[src/rtl/nap_timer_core.sv]
// nap_timer_core: BCD mm:ss countdown timer with a pause/resume FSM, an alarm
// state and a multiplexed 4-digit display scan (registered bNum/dig_sel).
module nap_timer_core #(
  parameter int TICK_DIV = 50000000,
  parameter int SCAN_DIV = 50000
) (
  input  logic       clk,
  input  logic       rst_n,
  input  logic       load,
  input  logic [7:0] set_min,
  input  logic [7:0] set_sec,
  input  logic       start,
  input  logic       pause,
  output logic [3:0] bNum,
  output logic [3:0] dig_sel,
  output logic       running,
  output logic       done,
  output logic       alarm
);

  localparam int PW = (TICK_DIV > 2) ? $clog2(TICK_DIV) : 1;
  localparam int SW = (SCAN_DIV > 2) ? $clog2(SCAN_DIV) : 1;
  localparam logic [PW-1:0] TICK_MAX = PW'(TICK_DIV - 1);
  localparam logic [SW-1:0] SCAN_MAX = SW'(SCAN_DIV - 1);

  typedef enum logic [1:0] {IDLE, RUN, PAUSE, ALARM} state_t;

  state_t          state_q, state_d;
  logic [3:0]      mt_q, mu_q, st_q, su_q;
  logic [3:0]      mt_d, mu_d, st_d, su_d;
  logic [PW-1:0]   presc_q, presc_d;
  logic [SW-1:0]   scan_q, scan_d;
  logic [1:0]      idx_q, idx_d;
  logic [3:0]      dig_sel_q, bnum_q;
  logic            running_q, done_q, alarm_q;

  logic            nonzero, last_sec, tick;

  function automatic logic [3:0] cl9(input logic [3:0] x);
    return (x > 4'd9) ? 4'd9 : x;
  endfunction

  function automatic logic [3:0] pick(input logic [1:0] i, input logic [3:0] d0,
                                      input logic [3:0] d1, input logic [3:0] d2,
                                      input logic [3:0] d3);
    case (i)
      2'd0:    return d0;
      2'd1:    return d1;
      2'd2:    return d2;
      default: return d3;
    endcase
  endfunction

  assign nonzero  = |{mt_q, mu_q, st_q, su_q};
  // In RUN the time is never 00:00, so the next decrement reaches zero only from 00:01.
  assign last_sec = (mt_q == 4'd0) && (mu_q == 4'd0) && (st_q == 4'd0) && (su_q == 4'd1);
  assign tick     = (state_q == RUN) && (presc_q == TICK_MAX);

  // Next-state: FSM transitions, prescaler, BCD countdown and display scan.
  always_comb begin
    state_d = state_q;
    mt_d    = mt_q;
    mu_d    = mu_q;
    st_d    = st_q;
    su_d    = su_q;
    presc_d = presc_q;
    scan_d  = scan_q;
    idx_d   = idx_q;

    case (state_q)
      IDLE, PAUSE: begin
        if (load) begin
          state_d = IDLE;
          presc_d = '0;
          mt_d    = cl9(set_min[7:4]);
          mu_d    = cl9(set_min[3:0]);
          st_d    = (set_sec[7:4] > 4'd5) ? 4'd5 : set_sec[7:4];
          su_d    = cl9(set_sec[3:0]);
        end else if (start && nonzero) begin
          state_d = RUN;
          // Resuming from PAUSE keeps the partial second already counted.
          if (state_q == IDLE) presc_d = '0;
        end
      end
      RUN: begin
        // The prescaler keeps counting on the pause edge; pause only changes state.
        presc_d = tick ? '0 : presc_q + PW'(1);
        if (tick) begin
          if (su_q != 4'd0) su_d = su_q - 4'd1;
          else begin
            su_d = 4'd9;
            if (st_q != 4'd0) st_d = st_q - 4'd1;
            else begin
              st_d = 4'd5;
              if (mu_q != 4'd0) mu_d = mu_q - 4'd1;
              else begin
                mu_d = 4'd9;
                mt_d = mt_q - 4'd1;
              end
            end
          end
        end
        if (tick && last_sec) state_d = ALARM;
        else if (pause)       state_d = PAUSE;
      end
      ALARM: begin
        if (load) begin
          state_d = IDLE;
          presc_d = '0;
          mt_d    = cl9(set_min[7:4]);
          mu_d    = cl9(set_min[3:0]);
          st_d    = (set_sec[7:4] > 4'd5) ? 4'd5 : set_sec[7:4];
          su_d    = cl9(set_sec[3:0]);
        end else if (start) begin
          state_d = IDLE;
          presc_d = '0;
          mt_d    = 4'd0;
          mu_d    = 4'd0;
          st_d    = 4'd0;
          su_d    = 4'd0;
        end
      end
      default: state_d = IDLE;
    endcase

    if (scan_q == SCAN_MAX) begin
      scan_d = '0;
      idx_d  = idx_q + 2'd1;
    end else begin
      scan_d = scan_q + SW'(1);
    end
  end

  // State/datapath registers; outputs registered from next-state so they
  // line up with the state they describe.
  always_ff @(posedge clk) begin
    if (!rst_n) begin
      state_q   <= IDLE;
      mt_q      <= 4'd0;
      mu_q      <= 4'd0;
      st_q      <= 4'd0;
      su_q      <= 4'd0;
      presc_q   <= '0;
      scan_q    <= '0;
      idx_q     <= 2'd0;
      dig_sel_q <= 4'b0001;
      bnum_q    <= 4'd0;
      running_q <= 1'b0;
      done_q    <= 1'b0;
      alarm_q   <= 1'b0;
    end else begin
      state_q   <= state_d;
      mt_q      <= mt_d;
      mu_q      <= mu_d;
      st_q      <= st_d;
      su_q      <= su_d;
      presc_q   <= presc_d;
      scan_q    <= scan_d;
      idx_q     <= idx_d;
      dig_sel_q <= 4'b0001 << idx_d;
      bnum_q    <= pick(idx_d, su_d, st_d, mu_d, mt_d);
      running_q <= (state_d == RUN);
      alarm_q   <= (state_d == ALARM);
      done_q    <= (state_d == ALARM) && (state_q != ALARM);
    end
  end

  assign bNum    = bnum_q;
  assign dig_sel = dig_sel_q;
  assign running = running_q;
  assign done    = done_q;
  assign alarm   = alarm_q;

endmodule

[config.mk]
export PLATFORM = ihp-sg13g2
export DESIGN_NAME = nap_timer_core
export DESIGN_NICKNAME = d
export VERILOG_FILES = /design/src/rtl/nap_timer_core.sv
export SDC_FILE = /design/constraint.sdc
export NUM_CORES = 1
export LEC_CHECK = 0
export BUFFER_PORTS_ARGS = -buffer_cell sg13g2_buf_4
export CAP_MARGIN = 20
export CELL_PAD_IN_SITES_DETAIL_PLACEMENT = 1
export CELL_PAD_IN_SITES_GLOBAL_PLACEMENT = 2
export CORE_MARGIN = 24
export CORE_UTILIZATION = 35
export CTS_CLUSTER_DIAMETER = 30
export CTS_CLUSTER_SIZE = 6
export DETAILED_ROUTE_END_ITERATION = 8
export GPL_TIMING_DRIVEN = 0
export HOLD_SLACK_MARGIN = 0.03
export PLACE_DENSITY = 0.81
export SLEW_MARGIN = 0
export SYNTH_ARGS = -nofsm -noshare
export SYNTH_HDL_FRONTEND = slang
export SYNTH_SLANG_ARGS = --single-unit
[constraint.sdc]
create_clock -name clk -period 1.8 [get_ports clk]
set_input_delay 0.18 -clock clk [delete_from_list [all_inputs] [get_ports clk]]
set_output_delay 0.18 -clock clk [all_outputs]
set_load 0.02 [all_outputs]
[ihp-sg13g2_excerpts/config.mk]
# Some lines of ihp-sg13g2/config.mk
# A value set with ?= is a default, which the design's own settings replace.
export DONT_USE_CELLS += \
sg13g2_lgcp_1 \
sg13g2_sighold \
sg13g2_slgcp_1 \
sg13g2_dfrbp_2
export IO_PLACER_V ?= Metal2
export IO_PLACER_H ?= Metal3
export CORE_MARGIN ?= 17.5
export PLACE_DENSITY ?= 0.65
export MIN_ROUTING_LAYER    ?= Metal2
export MAX_ROUTING_LAYER    ?= Metal5
[ihp-sg13g2_excerpts/tech.lef]
# Some lines of ihp-sg13g2/lef/sg13g2_tech.lef
LAYER Metal1
  TYPE ROUTING ;
  DIRECTION HORIZONTAL ;
  PITCH 0.42 ;
  WIDTH 0.16 ;
END Metal1
LAYER Metal2
  TYPE ROUTING ;
  DIRECTION VERTICAL ;
  PITCH 0.48 ;
  WIDTH 0.20 ;
END Metal2
LAYER Metal3
  TYPE ROUTING ;
  DIRECTION HORIZONTAL ;
  PITCH 0.42 ;
  WIDTH 0.20 ;
END Metal3
LAYER Metal4
  TYPE ROUTING ;
  DIRECTION VERTICAL ;
  PITCH 0.48 ;
  WIDTH 0.20 ;
END Metal4
LAYER Metal5
  TYPE ROUTING ;
  DIRECTION HORIZONTAL ;
  PITCH 0.42 ;
  WIDTH 0.20 ;
END Metal5
# Some lines of ihp-sg13g2/lef/sg13g2_stdcell.lef
SITE CoreSite
  CLASS CORE ;
  SIZE 0.48 BY 3.78 ;
END CoreSite
[ihp-sg13g2_excerpts/setRC.tcl]
# Some lines of ihp-sg13g2/setRC.tcl
# Resistance in kohm and capacitance in pF, per um of wire. Final timing uses extracted values instead.
set_layer_rc -layer Metal2 -resistance 2.53519E-03 -capacitance 1.69121E-04
set_layer_rc -layer Metal3 -resistance 1.54329E-03 -capacitance 1.82832E-04
set_layer_rc -layer Metal4 -resistance 6.31424E-04 -capacitance 1.66454E-04
set_layer_rc -layer Metal5 -resistance 6.84051E-04 -capacitance 8.57431E-05
set_wire_rc -signal -resistance 2.07259E-03 -capacitance 1.73072E-04
set_wire_rc -clock -resistance 2.48603E-03 -capacitance 1.44812E-04
[ihp-sg13g2_excerpts/cells.lib]
/* An excerpt, not the whole library; the values are those that the flow read. Cells: for some kinds
   of gate, the type with the most instances after synthesis (run 1). It also covers part of the
   worst setup path after synthesis (run 1). Some of that path's arcs have their delay table, in
   full. Where several tables fit an arc's edges, the slowest sets its delay; tables that set no
   delay on this path are left out. Further tables are examples, with their first few index points
   only. Everything else is left out. */
/* ihp-sg13g2/lib/sg13g2_stdcell_typ_1p20V_25C.lib */
library (sg13g2_stdcell_typ_1p20V_25C) {
  delay_model : table_lookup;
  capacitive_load_unit (1,pf);
  leakage_power_unit : "1pW";
  time_unit : "1ns";
  voltage_unit : "1V";
  input_threshold_pct_fall : 50;
  input_threshold_pct_rise : 50;
  nom_temperature : 25;
  nom_voltage : 1.2;
  output_threshold_pct_fall : 50;
  output_threshold_pct_rise : 50;
  slew_lower_threshold_pct_fall : 20;
  slew_lower_threshold_pct_rise : 20;
  slew_upper_threshold_pct_fall : 80;
  slew_upper_threshold_pct_rise : 80;
  operating_conditions (sg13g2_stdcell_typ_1p20V_25C) {
    process : 1;
    temperature : 25;
    voltage : 1.2;
  }
  power_lut_template (POWER_7x7ds1) {
    variable_1 : input_transition_time;
    variable_2 : total_output_net_capacitance;
  }
  lu_table_template (TIMING_DELAY_7x7ds1) {
    variable_1 : input_net_transition;
    variable_2 : total_output_net_capacitance;
  }
  power_lut_template (passive_POWER_7x1ds1) {
    variable_1 : input_transition_time;
  }
  cell (sg13g2_dfrbpq_1) {
    area : 48.9888;
    cell_leakage_power : 510.516;
    pin (Q) {
      direction : "output";
      function : "IQ";
      max_capacitance : 0.3;
    }
    pin (CLK) {
      direction : "input";
      capacitance : 0.00276968;
      rise_capacitance : 0.00296935;
      fall_capacitance : 0.00253673;
      internal_power () {
        rise_power (passive_POWER_7x1ds1) {
          index_1 ("0.0186, 0.0966, 0.174");
          values ( \
            "0.0110468, 0.0106605, 0.0106869" \
          );
        }
      }
    }
    pin (D) {
      direction : "input";
      capacitance : 0.00141962;
      rise_capacitance : 0.00140953;
      fall_capacitance : 0.00142972;
    }
    pin (RESET_B) {
      direction : "input";
      capacitance : 0.00508666;
      rise_capacitance : 0.00509659;
      fall_capacitance : 0.00507838;
    }
    ff (IQ,IQN) {
      clear : "RESET_B'";
      clocked_on : "CLK";
      next_state : "D";
    }
  }
  cell (sg13g2_mux2_1) {
    area : 18.144;
    pin (X) {
      direction : "output";
      function : "(!S*A0)+(S*A1)";
      max_capacitance : 0.3;
      timing () {
        related_pin : "S";
        timing_sense : negative_unate;
        timing_type : combinational;
        when : "(A0 * !A1)";
        cell_rise (TIMING_DELAY_7x7ds1) {
          index_1 ("0.0186, 0.0966, 0.174, 0.3294, 0.6408, 1.263, 2.5074");
          index_2 ("0.001, 0.0234, 0.039, 0.0648, 0.108, 0.18, 0.3");
          values ( \
            "0.115562, 0.184804, 0.228487, 0.300162, 0.420002, 0.619189, 0.950864", \
            "0.148863, 0.218209, 0.261906, 0.333675, 0.453421, 0.652689, 0.984593", \
            "0.169573, 0.238893, 0.282511, 0.354227, 0.473924, 0.673092, 1.00505", \
            "0.198968, 0.268352, 0.312032, 0.383808, 0.503451, 0.702602, 1.03451", \
            "0.239616, 0.309238, 0.352924, 0.424786, 0.544443, 0.743686, 1.07545", \
            "0.291374, 0.361519, 0.405289, 0.477068, 0.596893, 0.796155, 1.12786", \
            "0.354329, 0.426147, 0.46997, 0.541779, 0.661602, 0.861093, 1.19323" \
          );
        }
      }
    }
    pin (A0) {
      direction : "input";
      capacitance : 0.00278055;
      rise_capacitance : 0.00282301;
      fall_capacitance : 0.00273808;
    }
    pin (A1) {
      direction : "input";
      capacitance : 0.00288461;
      rise_capacitance : 0.0029269;
      fall_capacitance : 0.00284232;
    }
    pin (S) {
      direction : "input";
      capacitance : 0.00505031;
      rise_capacitance : 0.00509659;
      fall_capacitance : 0.00500403;
    }
  }
  cell (sg13g2_nor2_1) {
    area : 7.2576;
    cell_leakage_power : 82.9235;
    pin (Y) {
      direction : "output";
      function : "!(A+B)";
      max_capacitance : 0.3;
    }
    pin (A) {
      direction : "input";
      capacitance : 0.00304068;
      rise_capacitance : 0.00301218;
      fall_capacitance : 0.00306918;
    }
    pin (B) {
      direction : "input";
      capacitance : 0.00291906;
      rise_capacitance : 0.00299277;
      fall_capacitance : 0.00284534;
    }
  }
  cell (sg13g2_o21ai_1) {
    area : 9.072;
    cell_leakage_power : 126.64;
    pin (Y) {
      direction : "output";
      function : "!((A1+A2)*B1)";
      max_capacitance : 0.3;
      timing () {
        related_pin : "A2";
        timing_sense : negative_unate;
        timing_type : combinational;
        cell_rise (TIMING_DELAY_7x7ds1) {
          index_1 ("0.0186, 0.0966, 0.174, 0.3294, 0.6408, 1.263, 2.5074");
          index_2 ("0.001, 0.0234, 0.039, 0.0648, 0.108, 0.18, 0.3");
          values ( \
            "0.0584838, 0.216364, 0.323736, 0.501108, 0.797254, 1.29094, 2.11355", \
            "0.0878974, 0.251992, 0.359716, 0.537206, 0.834034, 1.32767, 2.1505", \
            "0.108542, 0.286795, 0.394957, 0.572486, 0.869307, 1.3633, 2.186", \
            "0.138326, 0.351492, 0.466028, 0.646014, 0.942668, 1.43697, 2.25916", \
            "0.182284, 0.454787, 0.590403, 0.787454, 1.09313, 1.58775, 2.4096", \
            "0.246029, 0.602823, 0.773941, 1.01491, 1.36082, 1.8818, 2.7062", \
            "0.341258, 0.812032, 1.03885, 1.34698, 1.78162, 2.39048, 3.28783" \
          );
        }
      }
      internal_power () {
        related_pin : "B1";
        rise_power (POWER_7x7ds1) {
          index_1 ("0.0186, 0.0966, 0.174");
          index_2 ("0.001, 0.0234");
          values ( \
            "0.00172614, 0.00224959", \
            "0.00156982, 0.00200902", \
            "0.00172095, 0.00186158" \
          );
        }
      }
    }
    pin (A1) {
      direction : "input";
      capacitance : 0.00337155;
      rise_capacitance : 0.00346418;
      fall_capacitance : 0.00327892;
    }
    pin (A2) {
      direction : "input";
      capacitance : 0.0033406;
      rise_capacitance : 0.00352754;
      fall_capacitance : 0.00315366;
    }
    pin (B1) {
      direction : "input";
      capacitance : 0.00320963;
      rise_capacitance : 0.00329962;
      fall_capacitance : 0.00311964;
    }
  }
  cell (sg13g2_or4_1) {
    area : 14.5152;
    pin (X) {
      direction : "output";
      function : "(A+B+C+D)";
      max_capacitance : 0.3;
      timing () {
        related_pin : "A";
        timing_sense : positive_unate;
        timing_type : combinational;
        cell_fall (TIMING_DELAY_7x7ds1) {
          index_1 ("0.0186, 0.0966, 0.174, 0.3294, 0.6408, 1.263, 2.5074");
          index_2 ("0.001, 0.0234, 0.039, 0.0648, 0.108, 0.18, 0.3");
          values ( \
            "0.186325, 0.273292, 0.314355, 0.376627, 0.47518, 0.635858, 0.90263", \
            "0.21251, 0.299456, 0.341238, 0.403, 0.501472, 0.662333, 0.928837", \
            "0.231399, 0.318971, 0.360401, 0.422785, 0.520952, 0.681753, 0.948369", \
            "0.259576, 0.349301, 0.391453, 0.454151, 0.552887, 0.713769, 0.980452", \
            "0.297874, 0.392412, 0.436033, 0.500334, 0.599201, 0.760749, 1.0277", \
            "0.342544, 0.448359, 0.494647, 0.560988, 0.661532, 0.823234, 1.09098", \
            "0.390952, 0.517973, 0.570618, 0.642783, 0.748923, 0.912335, 1.18113" \
          );
        }
      }
    }
    pin (A) {
      direction : "input";
      capacitance : 0.00258785;
      rise_capacitance : 0.00260102;
      fall_capacitance : 0.00257468;
    }
    pin (B) {
      direction : "input";
      capacitance : 0.00249715;
      rise_capacitance : 0.00253225;
      fall_capacitance : 0.00246206;
    }
    pin (C) {
      direction : "input";
      capacitance : 0.00246439;
      rise_capacitance : 0.00251537;
      fall_capacitance : 0.00241342;
    }
    pin (D) {
      direction : "input";
      capacitance : 0.00238229;
      rise_capacitance : 0.00248657;
      fall_capacitance : 0.00227801;
    }
  }
}
# Word-level counts from Yosys, hierarchy flattened
# Index checks and enable logic that the tools add are counted.
[classes] n_addsub=7 n_lt_le_gt_ge=4 eq_ne=14 shift=1 n_mux=49 n_bitwise=1 n_reduce_logical=19
[ops] cell="$mux 26" count=6
[ops] cell="$mux 4" count=29
[ops] cell="$pmux 26 s3" count=1
[ops] cell="$pmux 4 s3" count=5
[ops] cell="$add 26x1->26 const B" count=1
[ops] cell="$eq 26x26->1 const B" count=1
[ops] cell="$add 16x1->16 const B" count=1
[ops] cell="$eq 16x16->1 const B" count=1
[ops] cell="$reduce_or 16->1" count=1
[ops] cell="$sub 4x1->4 const B" count=4
[ops] cell="$mux 2" count=7
[ops] cell="$gt 4x4->1 const B" count=3
[ops] cell="$logic_not 4->1" count=3
[ops] cell="$reduce_bool 4->1" count=3
[ops] cell="$ne 3x3->1 const B" count=3
[ops] cell="$eq 2x2->1 const B" count=4
[ops] cell="$logic_and 1x1->1" count=7
[ops] cell="$eq 2x1->1 const B" count=3
[ops] cell="$pmux 2 s3" count=1
[ops] cell="$eq 4x1->1 const B" count=1
[ops] cell="$gt 4x3->1 const B" count=1
[ops] cell="$logic_not 2->1" count=2
[ops] cell="$reduce_or 2->1" count=2
[ops] cell="$shl 1x2->4 const A" count=1
[ops] cell="4 further kinds" count=4
[totals] regBits=73 in_bits=21 output_inout_bits=11 wordCells=108

# Logic depth before layout (Yosys ltp)
# Gate-level depths: netlist (run 1).
[logic_depth] ltp_word=9 ltp_mapped=10 depth_no_buf=8

# Worst setup path before layout (run 1)
# OpenSTA, ideal clock, no wires.
[synth_timing] kind="reg-to-reg" from="register mu_q[0]" to="register presc_q[5]" setup_time_ns=0.118 arrival_time_ns=1.386 t_required_ns=1.682 path_slack_ns=0.295 path_stages_with_launch=10 path_buffers=2 period_less_slack_ns=1.505 cell_sequence="dfrbpq_1 or4_1 buf_2 or4_1 or4_1 and3_2 o21ai_1 buf_4 nor3_2 mux2_1"
[synth_between] elab_chain_len=4
[synth_rtl] item="start: declaration" line="29" text="logic [3:0] mt_q, mu_q, st_q, su_q;"
[synth_rtl] item="start signal: assignment" line="154" text="mu_q <= mu_d;"
[synth_rtl] item="$reduce_or 16->1" line="54" text="assign nonzero = |{mt_q, mu_q, st_q, su_q};"
[synth_rtl] item="$logic_and 1x1->1" line="79" text="end else if (start && nonzero) begin"
[synth_rtl] item="$ne 3x3->1 (no line)"
[synth_rtl] item="$reduce_and 3->1 (no line)"
[synth_rtl] item="end signal: assignment" line="157" text="presc_q <= presc_d;"
[synth_rtl] item="end: declaration" line="31" text="logic [PW-1:0] presc_q, presc_d;"
# No other way between the ends.
# A chain may end at the register's enable or synchronous reset.

# Worst setup path in the final report (run 1)
[layout_timing] from="register presc_q[4]" to="register bnum_q[0], in the netlist bNum[0]"
[layout_between] elab_chain_len=5 word_cells_on_any_way=11 cone_classes="1 x eq/ne; 9 x mux; 1 x reduce/logical"
[layout_rtl] item="$eq 26x26->1 *" line="57" text="assign tick = (state_q == RUN) && (presc_q == TICK_MAX);"
[layout_rtl] item="$logic_and 1x1->1 *" line="57"
[layout_rtl] item="$mux 4" line="88" text="if (tick) begin"
[layout_rtl] item="$pmux 4 s3" line="70" text="case (state_q)"
[layout_rtl] item="$pmux 4 s3 *" line="46" text="case (i)"
[layout_rtl] item="end signal: assignment" line="161" text="bnum_q <= pick(idx_d, su_d, st_d, mu_d, mt_d);"
[layout_rtl] item="end: declaration" line="34" text="logic [3:0] dig_sel_q, bnum_q;"
# Every way passes the cells marked *; elsewhere a longest branch is shown, timed or not.

# Cells and area after synthesis (run 1), for the excerpt's cell types
[synth_cell_usage] cell_type="dfrbpq_1" count=73 area_um2=3576.2
[synth_cell_usage] cell_type="nor2_1" count=55 area_um2=399.2
[synth_cell_usage] cell_type="o21ai_1" count=47 area_um2=426.4
[synth_cell_usage] cell_type="or4_1" count=6 area_um2=87.1
[synth_cell_usage] cell_type="mux2_1" count=5 area_um2=90.7
[synth_cell_usage] cell_type="types not in the excerpt (32)" count=359 area_um2=3637.4
[synth_cell_usage] cell_type="all cells" count=545 area_um2=8216.9

# Worst setup path after synthesis (run 1), arc by arc
# OpenSTA, ideal clock, no wires.
[synth_path_start] kind="reg-to-reg" launch_clk_at_ns=0.0000
[synth_arcs] cell_type="dfrbpq_1" arc="CLK -> Q" edge_in_out="rise -> fall" in_slew_ns=0.0000 fanout=6 output_load_pF=0.0174 arc_delay_ns=0.1854
[synth_arcs] cell_type="or4_1" arc="A -> X" edge_in_out="fall -> fall" in_slew_ns=0.0615 fanout=1 output_load_pF=0.0026 arc_delay_ns=0.2068
[synth_arcs] cell_type="buf_2" arc="A -> X" edge_in_out="fall -> fall" in_slew_ns=0.0408 fanout=5 output_load_pF=0.0124 arc_delay_ns=0.0868
[synth_arcs] cell_type="or4_1" arc="D -> X" edge_in_out="fall -> fall" in_slew_ns=0.0330 fanout=3 output_load_pF=0.0082 arc_delay_ns=0.1736
[synth_arcs] cell_type="or4_1" arc="B -> X" edge_in_out="fall -> fall" in_slew_ns=0.0589 fanout=4 output_load_pF=0.0111 arc_delay_ns=0.2341
[synth_arcs] cell_type="and3_2" arc="C -> X" edge_in_out="fall -> fall" in_slew_ns=0.0680 fanout=4 output_load_pF=0.0149 arc_delay_ns=0.1284
[synth_arcs] cell_type="o21ai_1" arc="A2 -> Y" edge_in_out="fall -> rise" in_slew_ns=0.0405 fanout=1 output_load_pF=0.0039 arc_delay_ns=0.0871
[synth_arcs] cell_type="buf_4" arc="A -> X" edge_in_out="rise -> rise" in_slew_ns=0.0808 fanout=8 output_load_pF=0.0289 arc_delay_ns=0.1272
[synth_arcs] cell_type="nor3_2" arc="C -> Y" edge_in_out="rise -> fall" in_slew_ns=0.0477 fanout=1 output_load_pF=0.0050 arc_delay_ns=0.0354
[synth_arcs] cell_type="mux2_1" arc="S -> X" edge_in_out="fall -> rise" in_slew_ns=0.0294 fanout=1 output_load_pF=0.0014 arc_delay_ns=0.1214
[synth_path_end] arrival_time_ns=1.3863 t_required_ns=1.6815 path_slack_ns=0.2952

==> results.sh, run 1 <==
export IMPL_status="finished with violations"
export IMPL_failed_checks="max-fanout violations"
export IMPL_cts_tree="done"
export IMPL_die_w_um=201
export IMPL_ys_warn_count=1
export IMPL_nets=731
export IMPL_cp_start_kind="flip-flop"
export IMPL_yosys_area_share_simple_pct=30.8
export IMPL_ys_seq_area_share_pct=43.5
export IMPL_synth_comb_area_leader="simple AND/OR/NAND/NOR gates"
export IMPL_slew_violations=0
export IMPL_avgSynthCellArea_um2=15.1
export IMPL_rrSetupSlack_ps=70
export IMPL_final_cells=715
export IMPL_path_cells="nand4_1 -> buf_2 -> or3_1 -> nor4_2 -> a21o_1 -> nand3_1 -> a22oi_1 -> nand3_1"
export IMPL_n_fill_cell=1585
export IMPL_synth_xor_area_share_pct=3.36
export IMPL_ctsHtreeMaxLevel=4
export IMPL_first_pass_iters=4
export IMPL_clk_pin_slew_ps=30
export IMPL_drv_cap=0
export IMPL_antenna_found_initial=0
export IMPL_initial_utilization_pct=36.4
export IMPL_wl_mm=19.8
export IMPL_cpMostUsedCell="nand3_1"
export IMPL_nWellTaps=0
export IMPL_drv_fanout=1
export IMPL_ys_types=37
export IMPL_worstPathArrival_ps=1910
export IMPL_portBuffers=29
export IMPL_path_max_fanout=7
export IMPL_max_stage_delay_ps=310
export IMPL_netlist_area_um2=8220
export IMPL_cts_buffers=17
export IMPL_grt_ovfl_total=0
export IMPL_regArea_um2=3580
export IMPL_globalplace_congestion=0.465
export IMPL_cpMaxStageDelayCell="nor4_2"
export IMPL_core_area_um2=22600
export IMPL_ir_worst_vdd_v=0.0122
export IMPL_worstSetupPathType="flip-flop to flip-flop"
export IMPL_synth_compound_area_share_pct=15.3
export IMPL_syn2layout_area_growth_pct=26.2
export IMPL_hold_viol=0
export IMPL_clkLatencyLatePin_ps=310
export IMPL_fin_crit_sh_pct=96.4
export IMPL_hold_slack_ps=122
export IMPL_hold_path_class="input port to flip-flop"
export IMPL_clockBufferDepth=2
export IMPL_die_area_um2=40500
export IMPL_muxShareOfSynthArea_pct=1.10
export IMPL_grt_pass1_vias=4366
export IMPL_antenna_cells=0
export IMPL_max_slew_margin_pct=85.9
export IMPL_num_rows=39
export IMPL_gr_usage_all_layers_pct=6.68
export IMPL_dieHeight_um=201
export IMPL_io_pins=32
export IMPL_crit_required_ps=1970
export IMPL_cpLargestDelayFamily="simple AND/OR/NAND/NOR gates"
export IMPL_finalSetupTns_ps=0
export IMPL_dpl_instance_area_um2=9260
export IMPL_clock_fmax_mhz=576
export IMPL_skew_ps=22.2
export IMPL_final_area_um2=10400
export IMPL_grt_max_degree=17
export IMPL_finalSetupViolations=0
export IMPL_vias=4293
export IMPL_placed_cells=660
export IMPL_p_per_area_nw_per_um2=435
export IMPL_power_leakage_nw=751
export IMPL_viasPerCell=6.00
export IMPL_synthCells=545
export IMPL_drt_iter0_drc=188
export IMPL_cts_root_buf="buf_8"
export IMPL_tightestPinTransition_ps=354
export IMPL_drive_above_1_share_pct=14.0
export IMPL_grt_pass1_wl_mm=30.1
export IMPL_hpwl_mm=15.3
export IMPL_ys_flop_type="dfrbpq_1"
export IMPL_wl_per_cell_um=27.7
export IMPL_fin_crit_ps=1730
export IMPL_crit_buf_inv=1
export IMPL_p_total_mw=4.51
export IMPL_ant_nets=0
export IMPL_end_kind="flip-flop"
export IMPL_cts_sinks=73
export IMPL_synth_seq_cells=73
export IMPL_multi_input_area_um2=4190
export IMPL_remaining_drc_errors=0
## tightest hold or removal path: cells and delay by family
kind / cells / cell delay [ps]
buf+inv: 2 / 150
compound gates: 1 / 20
simple gates: 1 / 40
## path summary, 6_finish.rpt
kind	start	end	cells past startpoint
worst max-delay path	presc_q[4]	bNum[0]	8
worst max register to register	presc_q[4]	bNum[0]	8
worst min-delay path	rst_n	presc_q[18]	4
worst min register to register	scan_q[15]	scan_q[15]	2
## state kept, by name, indices dropped and copies added (netlist names)
register and flops:
su_q 4, mu_q 4, mt_q 4, presc_q 26
done 1, st_q 4, state_q 2, scan_q 16
running 1, alarm 1, bNum 4, dig_sel 4
idx_q 2
## Yosys cell counts, drive strengths merged, types with 13 or more instances
cell type	number	area [um2]
a21oi	47	475
a22oi	13	141
and2	22	200
buf	37	350
dfrbpq	73	3580
inv	23	125
nand2	42	308
nand3	28	254
nand4	17	185
nor2	58	432
nor3	16	167
o21ai	47	426
or3	18	229
## per-stage QoR
stage / worst slack, ps / utilization, %
floorplan: 295 / -
detailed placement: -289 / 41.0
global route: -32.2 / 46.0
CTS: 7.64 / 44.9
finish: 65.4 / 46.0
global placement: -18.4 / 40.6
## final cells by class
class | instances | share of cell area, %
clock inverter | 7 | 0.367
inverter | 23 | 1.21
buffer | 34 | 3.20
sequential | 73 | 34.5
tie | 73 | 5.11
clock buffer | 17 | 7.22
multi-input combinational | 411 | 40.4
timing repair buffer | 77 | 7.94
## cells by family after synthesis
group | Yosys count
buffers and inverters | 60
AO/OA/AOI/OAI | 123
multiplexers | 5
other | 1
flip-flops | 73
XOR/XNOR | 19
AND/OR/NAND/NOR | 264
## layout by cell type, fill, tap and decap left out, types with 3 or more instances in the layout
cell type  synthesis  final
a21o_1             9      9
a21oi_1           38     38
a21oi_2            9      9
a221oi_1           7      7
a22oi_1           13     13
and2_1            22     22
and3_1             4      4
and4_1             9      9
buf_1             23     59
buf_16             0     16
buf_2              7     10
buf_4              5     39
buf_8              2      4
dfrbpq_1          73     69
dfrbpq_2           0      4
inv_1             23     30
mux2_1             5      5
nand2_1           41     41
nand2b_1           8      8
nand3_1           28     28
nand3b_1           9      9
nand4_1           17     17
nor2_1            55     53
nor2_2             3      5
nor2b_1            7      6
nor3_1            13     10
nor3_2             3      6
nor4_1             6      6
nor4_2             3      3
o21ai_1           47     47
or2_1              9      9
or3_1             18     18
or4_1              6      6
tiehi              1     73
xnor2_1           10     10
xor2_1             9      9
## routing by layer
metal	up-vias	wire length, um	track usage (%)
Metal4	0	409	0.0884
Metal5	-	0	0
Metal3	64	8670	10.5
Metal1	2239	-	-
Metal2	1990	10800	16.8
## power breakdown
part	switching (mW)	internal (mW)
Combinational	0.202	0.133
Sequential	0.0188	2.24
Clock	0.580	1.34
Total	0.801	3.71
## what timing repair did
action	CTS	global route
setup buffers	7	27
gates resized for setup	11	10
hold buffers	0	0
endpoints found under the setup margin	24	23
pin swaps	5	15
Power figures use the tool's default switching activity.
==> inputs of run 2 (changes only) <==
--- a/config.mk
+++ b/config.mk
@@ -5,18 +5,20 @@
 export SDC_FILE = /design/constraint.sdc
 export NUM_CORES = 1
 export LEC_CHECK = 0
+export ABC_AREA = 1
 export BUFFER_PORTS_ARGS = -buffer_cell sg13g2_buf_4
 export CAP_MARGIN = 20
 export CELL_PAD_IN_SITES_DETAIL_PLACEMENT = 1
 export CELL_PAD_IN_SITES_GLOBAL_PLACEMENT = 2
 export CORE_MARGIN = 24
 export CORE_UTILIZATION = 35
+export CTS_BUF_LIST = sg13g2_buf_4 sg13g2_buf_8 sg13g2_buf_16
 export CTS_CLUSTER_DIAMETER = 30
 export CTS_CLUSTER_SIZE = 6
 export DETAILED_ROUTE_END_ITERATION = 8
 export GPL_TIMING_DRIVEN = 0
 export HOLD_SLACK_MARGIN = 0.03
-export PLACE_DENSITY = 0.81
+export PLACE_DENSITY = 0.83
 export SLEW_MARGIN = 0
 export SYNTH_ARGS = -nofsm -noshare
 export SYNTH_HDL_FRONTEND = slang
==> run 2 against run 1 <==
Net effect:
- the run still ends with max-fanout violations unresolved
- largest power group unchanged
- clock-buffer cell count unchanged
- sequential share of layout area rose by 3.3 points
- critical path type unchanged
- synthesized cell count decreased by 3.7%
- sequential power hardly changed
- sequential cell count unchanged
==> results.sh, run 2 <==
export IMPL_placed_cells=637
export IMPL_first_pass_iters=4
export IMPL_antenna_found_initial=0
export IMPL_netlist_area_um2=7450
export IMPL_ctsHtreeMaxLevel=4
export IMPL_clock_fmax_mhz=597
export IMPL_final_cell_mix="nand2_1 (80), tiehi (73), dfrbpq_1 (70)"
export IMPL_cts_root_buf="buf_8"
export IMPL_dpl_instance_area_um2=8480
export IMPL_r2r_start="mu_q[2]"
export IMPL_finalSetupViolations=0
export IMPL_hpwl_mm=12.9
export IMPL_drv_cap=0
export IMPL_ys_types=35
export IMPL_top_regs="presc_q x26, scan_q x16"
export IMPL_dp_slack_ps=-211
export IMPL_startpoint="mu_q[2]"
export IMPL_drt_iter0_drc=144
export IMPL_clkLatencyLatePin_ps=310
export IMPL_cp_endpoint="presc_q[1]"
export IMPL_n_fill_cell=1462
export IMPL_antenna_cells=0
export IMPL_clk_pin_slew_ps=30
export IMPL_synth_seq_cells=73
export IMPL_die_area_um2=37600
export IMPL_cts_buffers=17
export IMPL_largest_register_ff_count=26
export IMPL_hold_viol=0
export IMPL_power_leakage_nw=661
export IMPL_grt_max_degree=17
export IMPL_ys_top_cells_by_count="nand2_1 (81), dfrbpq_1 (73), nor2_1 (68), inv_1 (62), nor3_1 (39)"
export IMPL_viasPerCell=5.53
export IMPL_hold_path_class="input port to flip-flop"
export IMPL_grt_pass1_wl_mm=25.6
export IMPL_ant_nets=0
export IMPL_slew_violations=0
export IMPL_cts_sinks=73
export IMPL_die_w_um=194
export IMPL_portBuffers=29
export IMPL_max_slew_margin_pct=87.0
export IMPL_ys_flop_type="dfrbpq_1"
export IMPL_drive_above_1_share_pct=15.9
export IMPL_grt_ovfl_total=0
export IMPL_min_from="pause"
export IMPL_p_total_mw=4.47
export IMPL_p_per_area_nw_per_um2=472
export IMPL_nets=694
export IMPL_end_kind="flip-flop"
export IMPL_status="finished with violations"
export IMPL_yosysTopAreaCell="dfrbpq_1"
export IMPL_initial_utilization_pct=36.6
export IMPL_ctsHoldBuffers=0
export IMPL_final_area_um2=9470
export IMPL_r2r_end="presc_q[1]"
export IMPL_io_pins=32
export IMPL_syn2layout_area_growth_pct=27.1
export IMPL_wl_mm=16.5
export IMPL_grt_pass1_vias=3939
export IMPL_worstSetupPathType="flip-flop to flip-flop"
export IMPL_final_common_cell="nand2_1"
export IMPL_fin_crit_sh_pct=93.0
export IMPL_synthTopCellsByArea="dfrbpq_1 (48%), nand2_1 (7.9%), nor2_1 (6.6%), nor3_1 (4.7%), inv_1 (4.5%)"
export IMPL_skew_ps=24.3
export IMPL_r2r_cells=12
export IMPL_core_area_um2=20300
export IMPL_cp_start_kind="flip-flop"
export IMPL_globalplace_congestion=0.474
export IMPL_cts_tree="done"
export IMPL_gr_usage_all_layers_pct=6.12
export IMPL_drv_fanout=1
export IMPL_avgSynthCellArea_um2=14.2
export IMPL_yosysMostFrequentCell="nand2_1"
export IMPL_final_cells=678
export IMPL_largest_register="presc_q"
export IMPL_rrSetupSlack_ps=130
export IMPL_clockBufferDepth=2
export IMPL_path_max_fanout=8
export IMPL_failed_checks="max-fanout violations"
export IMPL_nWellTaps=0
export IMPL_yosysTopAreaCellShare_pct=48.0
export IMPL_num_rows=37
export IMPL_ys_seq_area_share_pct=48.0
export IMPL_ir_worst_vdd_v=0.00826
export IMPL_ys_warn_count=1
export IMPL_tightestPinTransition_ps=327
export IMPL_dieHeight_um=194
export IMPL_wl_per_cell_um=24.4
export IMPL_vias=3749
export IMPL_worst_slack_ps=125
export IMPL_fin_crit_ps=1670
export IMPL_synthCells=525
export IMPL_remaining_drc_errors=0
export IMPL_crit_required_ps=1960
export IMPL_worstPathArrival_ps=1840
run 2: cell count changes after synthesis, moves of 14 or more:
| cell | before | now |
|---|---|---|
| a21oi_1 | 38 | 24 |
| and2_1 | 22 | 7 |
| buf_1 | 23 | 9 |
| inv_1 | 23 | 62 |
| nand2_1 | 41 | 81 |
| nand4_1 | 17 | 3 |
| nor3_1 | 13 | 39 |
| o21ai_1 | 47 | 22 |
| or3_1 | 18 | 0 |
run 2: kinds of logic after synthesis:
| group | share of synthesized area, % |
|---|---|
| simple gates | 34.4 |
| buf+inv | 6.72 |
| flops | 48.0 |
| compound gates | 9.61 |
| xor+xnor | 1.17 |
| other cells | 0.0974 |
run 2: metrics by stage:
stage	hold slack, ps	utilization (%)	setup TNS (ps)
2_1_floorplan	258	-	0
3_3_place_gp	274	41.3	0
3_5_place_dp	281	41.7	-2640
4_1_cts	165	45.8	0
5_1_grt	160	46.6	-61.0
6_report	183	46.6	0
run 2: layout make-up:
cell class	instances	area, um2	share of cell area [%]
Multi-Input combinational cell	371	3400	35.9
Clock buffer	17	749	7.91
Inverter	68	388	4.10
Clock inverter	7	38.1	0.402
Tie cell	73	530	5.59
Buffer	12	112	1.19
Timing Repair Buffer	57	673	7.11
Sequential cell	73	3580	37.8
run 2: how the worst min path moves through the flow:
| stage | endpoint | slack [ps] | cells past startpoint |
|---|---|---|---|
| floorplan | scan_q[0] | 260 | 1 |
| global placement | scan_q[0] | 270 | 1 |
| detailed placement | scan_q[0] | 280 | 1 |
| CTS | mt_q[1] | 170 | 4 |
| global route | alarm | 160 | 4 |
| finish | alarm | 180 | 4 |
run 2: critical path, stage by stage (launching register included):
cell	delay, ps
dfrbpq_1	190
inv_2	60
nand2_2	90
nor3_2	110
nand3_1	160
o21ai_1	180
a21oi_2	150
buf_8	110
buf_4	100
a21oi_2	120
buf_8	120
inv_4	50
nor3_1	90
run 2: timing repair:
item / CTS / global route
pin swaps: 2 / 5
setup buffers: 3 / 14
resized for setup: 1 / 12
endpoints found under the setup margin: 22 / 32
run 2: metal layers:
metal   routed length [um]  GRT usage (%)  share of wire [%]
Metal2                8670           14.9                 52
Metal3                7570           10.1                 46
Metal4                 278              0                1.7
Metal5                   9              0              0.054
run 2: power breakdown:
part	internal, mW	switching [mW]
clock	1.34	0.572
combinational	0.116	0.180
sequential	2.24	0.0214
total	3.70	0.773
==> inputs of run 3 (changes only) <==
--- a/config.mk
+++ b/config.mk
@@ -18,7 +18,7 @@
 export DETAILED_ROUTE_END_ITERATION = 8
 export GPL_TIMING_DRIVEN = 0
 export HOLD_SLACK_MARGIN = 0.03
-export PLACE_DENSITY = 0.83
+export PLACE_DENSITY = 0.79
 export SLEW_MARGIN = 0
 export SYNTH_ARGS = -nofsm -noshare
 export SYNTH_HDL_FRONTEND = slang
==> run 3 against run 2 <==
Net effect:
- the flow still finishes with violations (max-fanout violations)
- die area unchanged
- fmax decreased by 0.53%
- power grew 0.18%
- register-to-register slack hardly changed
- first-iteration DRC count fell by 5.6%
- sequential share of layout area grew 0.065 points
- utilization fell by 0.080 points
- critical path depth grew 1
- critical endpoint is now bNum[3]
- largest cell class unchanged
- largest power group unchanged
==> results.sh, run 3 (synthesis gave the netlist of run 2 again) <==
export IMPL_path_cells="nor3_1 -> nand2_1 -> nor2b_1 -> nand3_1 -> buf_4 -> nor3_2 -> buf_1 -> nand2_1 -> nand2_1 -> nand3_1 -> nand2_1 -> a21oi_1 -> a21oi_2"
export IMPL_p_seq_share_pct=50.5
export IMPL_end_kind="flip-flop"
export IMPL_wl_mm=16.7
export IMPL_antenna_cells=0
export IMPL_grt_ovfl_total=0
export IMPL_path_max_fanout=5
export IMPL_max_slew_margin_pct=89.4
export IMPL_placed_cells=637
export IMPL_rsz0062_at_grt="yes"
export IMPL_portBuffers=29
export IMPL_cpMostUsedCell="nand2_1"
export IMPL_cts_root_buf="buf_8"
export IMPL_fin_crit_ps=1680
export IMPL_syn2layout_area_growth_pct=26.9
export IMPL_p_int_mw=3.70
export IMPL_viasPerCell=5.50
export IMPL_multi_input_area_um2=3370
export IMPL_combPwrFrac_pct=6.6
export IMPL_clkLatencyLatePin_ps=310
export IMPL_hold_path_class="input port to flip-flop"
export IMPL_finish_utilization_pct=46.5
export IMPL_tightestPinTransition_ps=267
export IMPL_die_w_um=194
export IMPL_wl_per_cell_um=24.6
export IMPL_cts_tree="done"
export IMPL_finalSetupTns_ps=0
export IMPL_dieHeight_um=194
export IMPL_hold_slack_ps=192
export IMPL_finalSetupViolations=0
export IMPL_drt_iter0_drc=136
export IMPL_cpMaxStageDelayCell="dfrbpq_1"
export IMPL_clock_fmax_mhz=594
export IMPL_drv_fanout=1
export IMPL_ir_worst_vdd_v=0.00654
export IMPL_globalplace_congestion=0.478
export IMPL_vias=3733
export IMPL_remaining_drc_errors=0
export IMPL_final_cell_mix="nand2_1 (81), tiehi (73), dfrbpq_1 (70)"
export IMPL_drv_cap=0
export IMPL_hpwl_mm=13.3
export IMPL_largest_register_ff_count=26
export IMPL_ant_nets=0
export IMPL_crit_buf_inv=2
export IMPL_grt_pass1_vias=4025
export IMPL_p_per_area_nw_per_um2=474
export IMPL_worstPathArrival_ps=1860
export IMPL_power_leakage_nw=657
export IMPL_switching_share_pct=17.5
export IMPL_clk_pin_slew_ps=30
export IMPL_p_total_mw=4.48
export IMPL_clockBufferDepth=2
export IMPL_crit_required_ps=1980
export IMPL_grt_pass1_wl_mm=25.9
export IMPL_nets=695
export IMPL_skew_ps=21.5
export IMPL_nWellTaps=0
export IMPL_cpLargestDelayFamily="simple AND/OR/NAND/NOR gates"
export IMPL_num_rows=37
export IMPL_n_fill_cell=1479
export IMPL_final_common_cell="nand2_1"
export IMPL_core_area_um2=20300
export IMPL_regArea_um2=3580
export IMPL_io_pins=32
export IMPL_status="finished with violations"
export IMPL_cp_start_kind="flip-flop"
export IMPL_initial_utilization_pct=36.6
export IMPL_switchingPower_mw=0.782
export IMPL_first_pass_iters=4
export IMPL_cts_buffers=17
export IMPL_clockPowerShare_pct=42.9
export IMPL_fin_crit_sh_pct=93.5
export IMPL_slew_violations=0
export IMPL_worstSetupPathType="flip-flop to flip-flop"
export IMPL_cts_sinks=73
export IMPL_ctsHtreeMaxLevel=4
export IMPL_grt_max_degree=17
export IMPL_hold_viol=0
export IMPL_top_regs="presc_q x26, scan_q x16"
export IMPL_largest_register="presc_q"
export IMPL_drive_above_1_share_pct=15.5
export IMPL_antenna_found_initial=0
export IMPL_die_area_um2=37600
export IMPL_failed_checks="max-fanout violations"
export IMPL_gr_usage_all_layers_pct=6.17
export IMPL_max_stage_delay_ps=210
export IMPL_final_cells=679
run 3: changes by cell type in the layout (fill, tap and decap cells not counted), sizes merged:
| cell | delta |
|---|---|
| buf | +1 |
run 3: final cells by class:
cell class	count	area share, %
clock buffer	17	7.92
inverter	68	4.13
clock inverter	7	0.403
sequential	73	37.9
timing repair buffer	58	7.19
buffer	12	1.19
multi-input combinational	371	35.7
tie	73	5.60
run 3: what timing repair did:
item,CTS,global route
hold buffers,0,0
setup buffers,3,15
gates resized for setup,0,12
setup endpoints to repair,20,30
pin swaps,2,6
run 3: worst reg2reg max path: stages, from the launching register on:
cell and delay [ps]:
dfrbpq_1 210, nor3_1 160, nand2_1 190, nor2b_1 90
nand3_1 100, buf_4 110, nor3_2 160, buf_1 120
nand2_1 60, nand2_1 50, nand3_1 90, nand2_1 80
a21oi_1 90, a21oi_2 70
run 3: per-layer routing:
layer / part of all wire, % / vias up / global-route usage [%] / wire length [um]
Metal1: - / 1999 / - / -
Metal2: 53 / 1697 / 14.9 / 8900
Metal3: 45 / 37 / 10.3 / 7550
Metal4: 1.3 / 0 / 0 / 220
Metal5: 0 / - / 0 / 0
run 3: path summary, 6_finish.rpt:
check	start	to	slack, ps	cells past startpoint
worst min-delay path	set_min[5]	mt_q[1]	190	4
worst max register to register	presc_q[9]	bNum[3]	120	13
worst min register to register	scan_q[0]	scan_q[0]	290	1
worst max-delay path	presc_q[9]	bNum[3]	120	13
run 3: through the flow:
step | setup slack (ps) | instance area, um2
global route | -52.6 | 9460
CTS | 8.83 | 9290
floorplan | 470 | 7970
finish | 116 | 9460
detailed placement | -173 | 8480
global placement | 58.9 | 8400
run 3: power groups by stage:
stage	sequential [mW]	combinational, mW	clock [mW]
floorplan	2.28	0.163	0
detailed placement	2.28	0.272	0
CTS	2.26	0.276	1.96
global placement	2.28	0.257	0
finish	2.26	0.295	1.92
global route	2.26	0.330	2.04
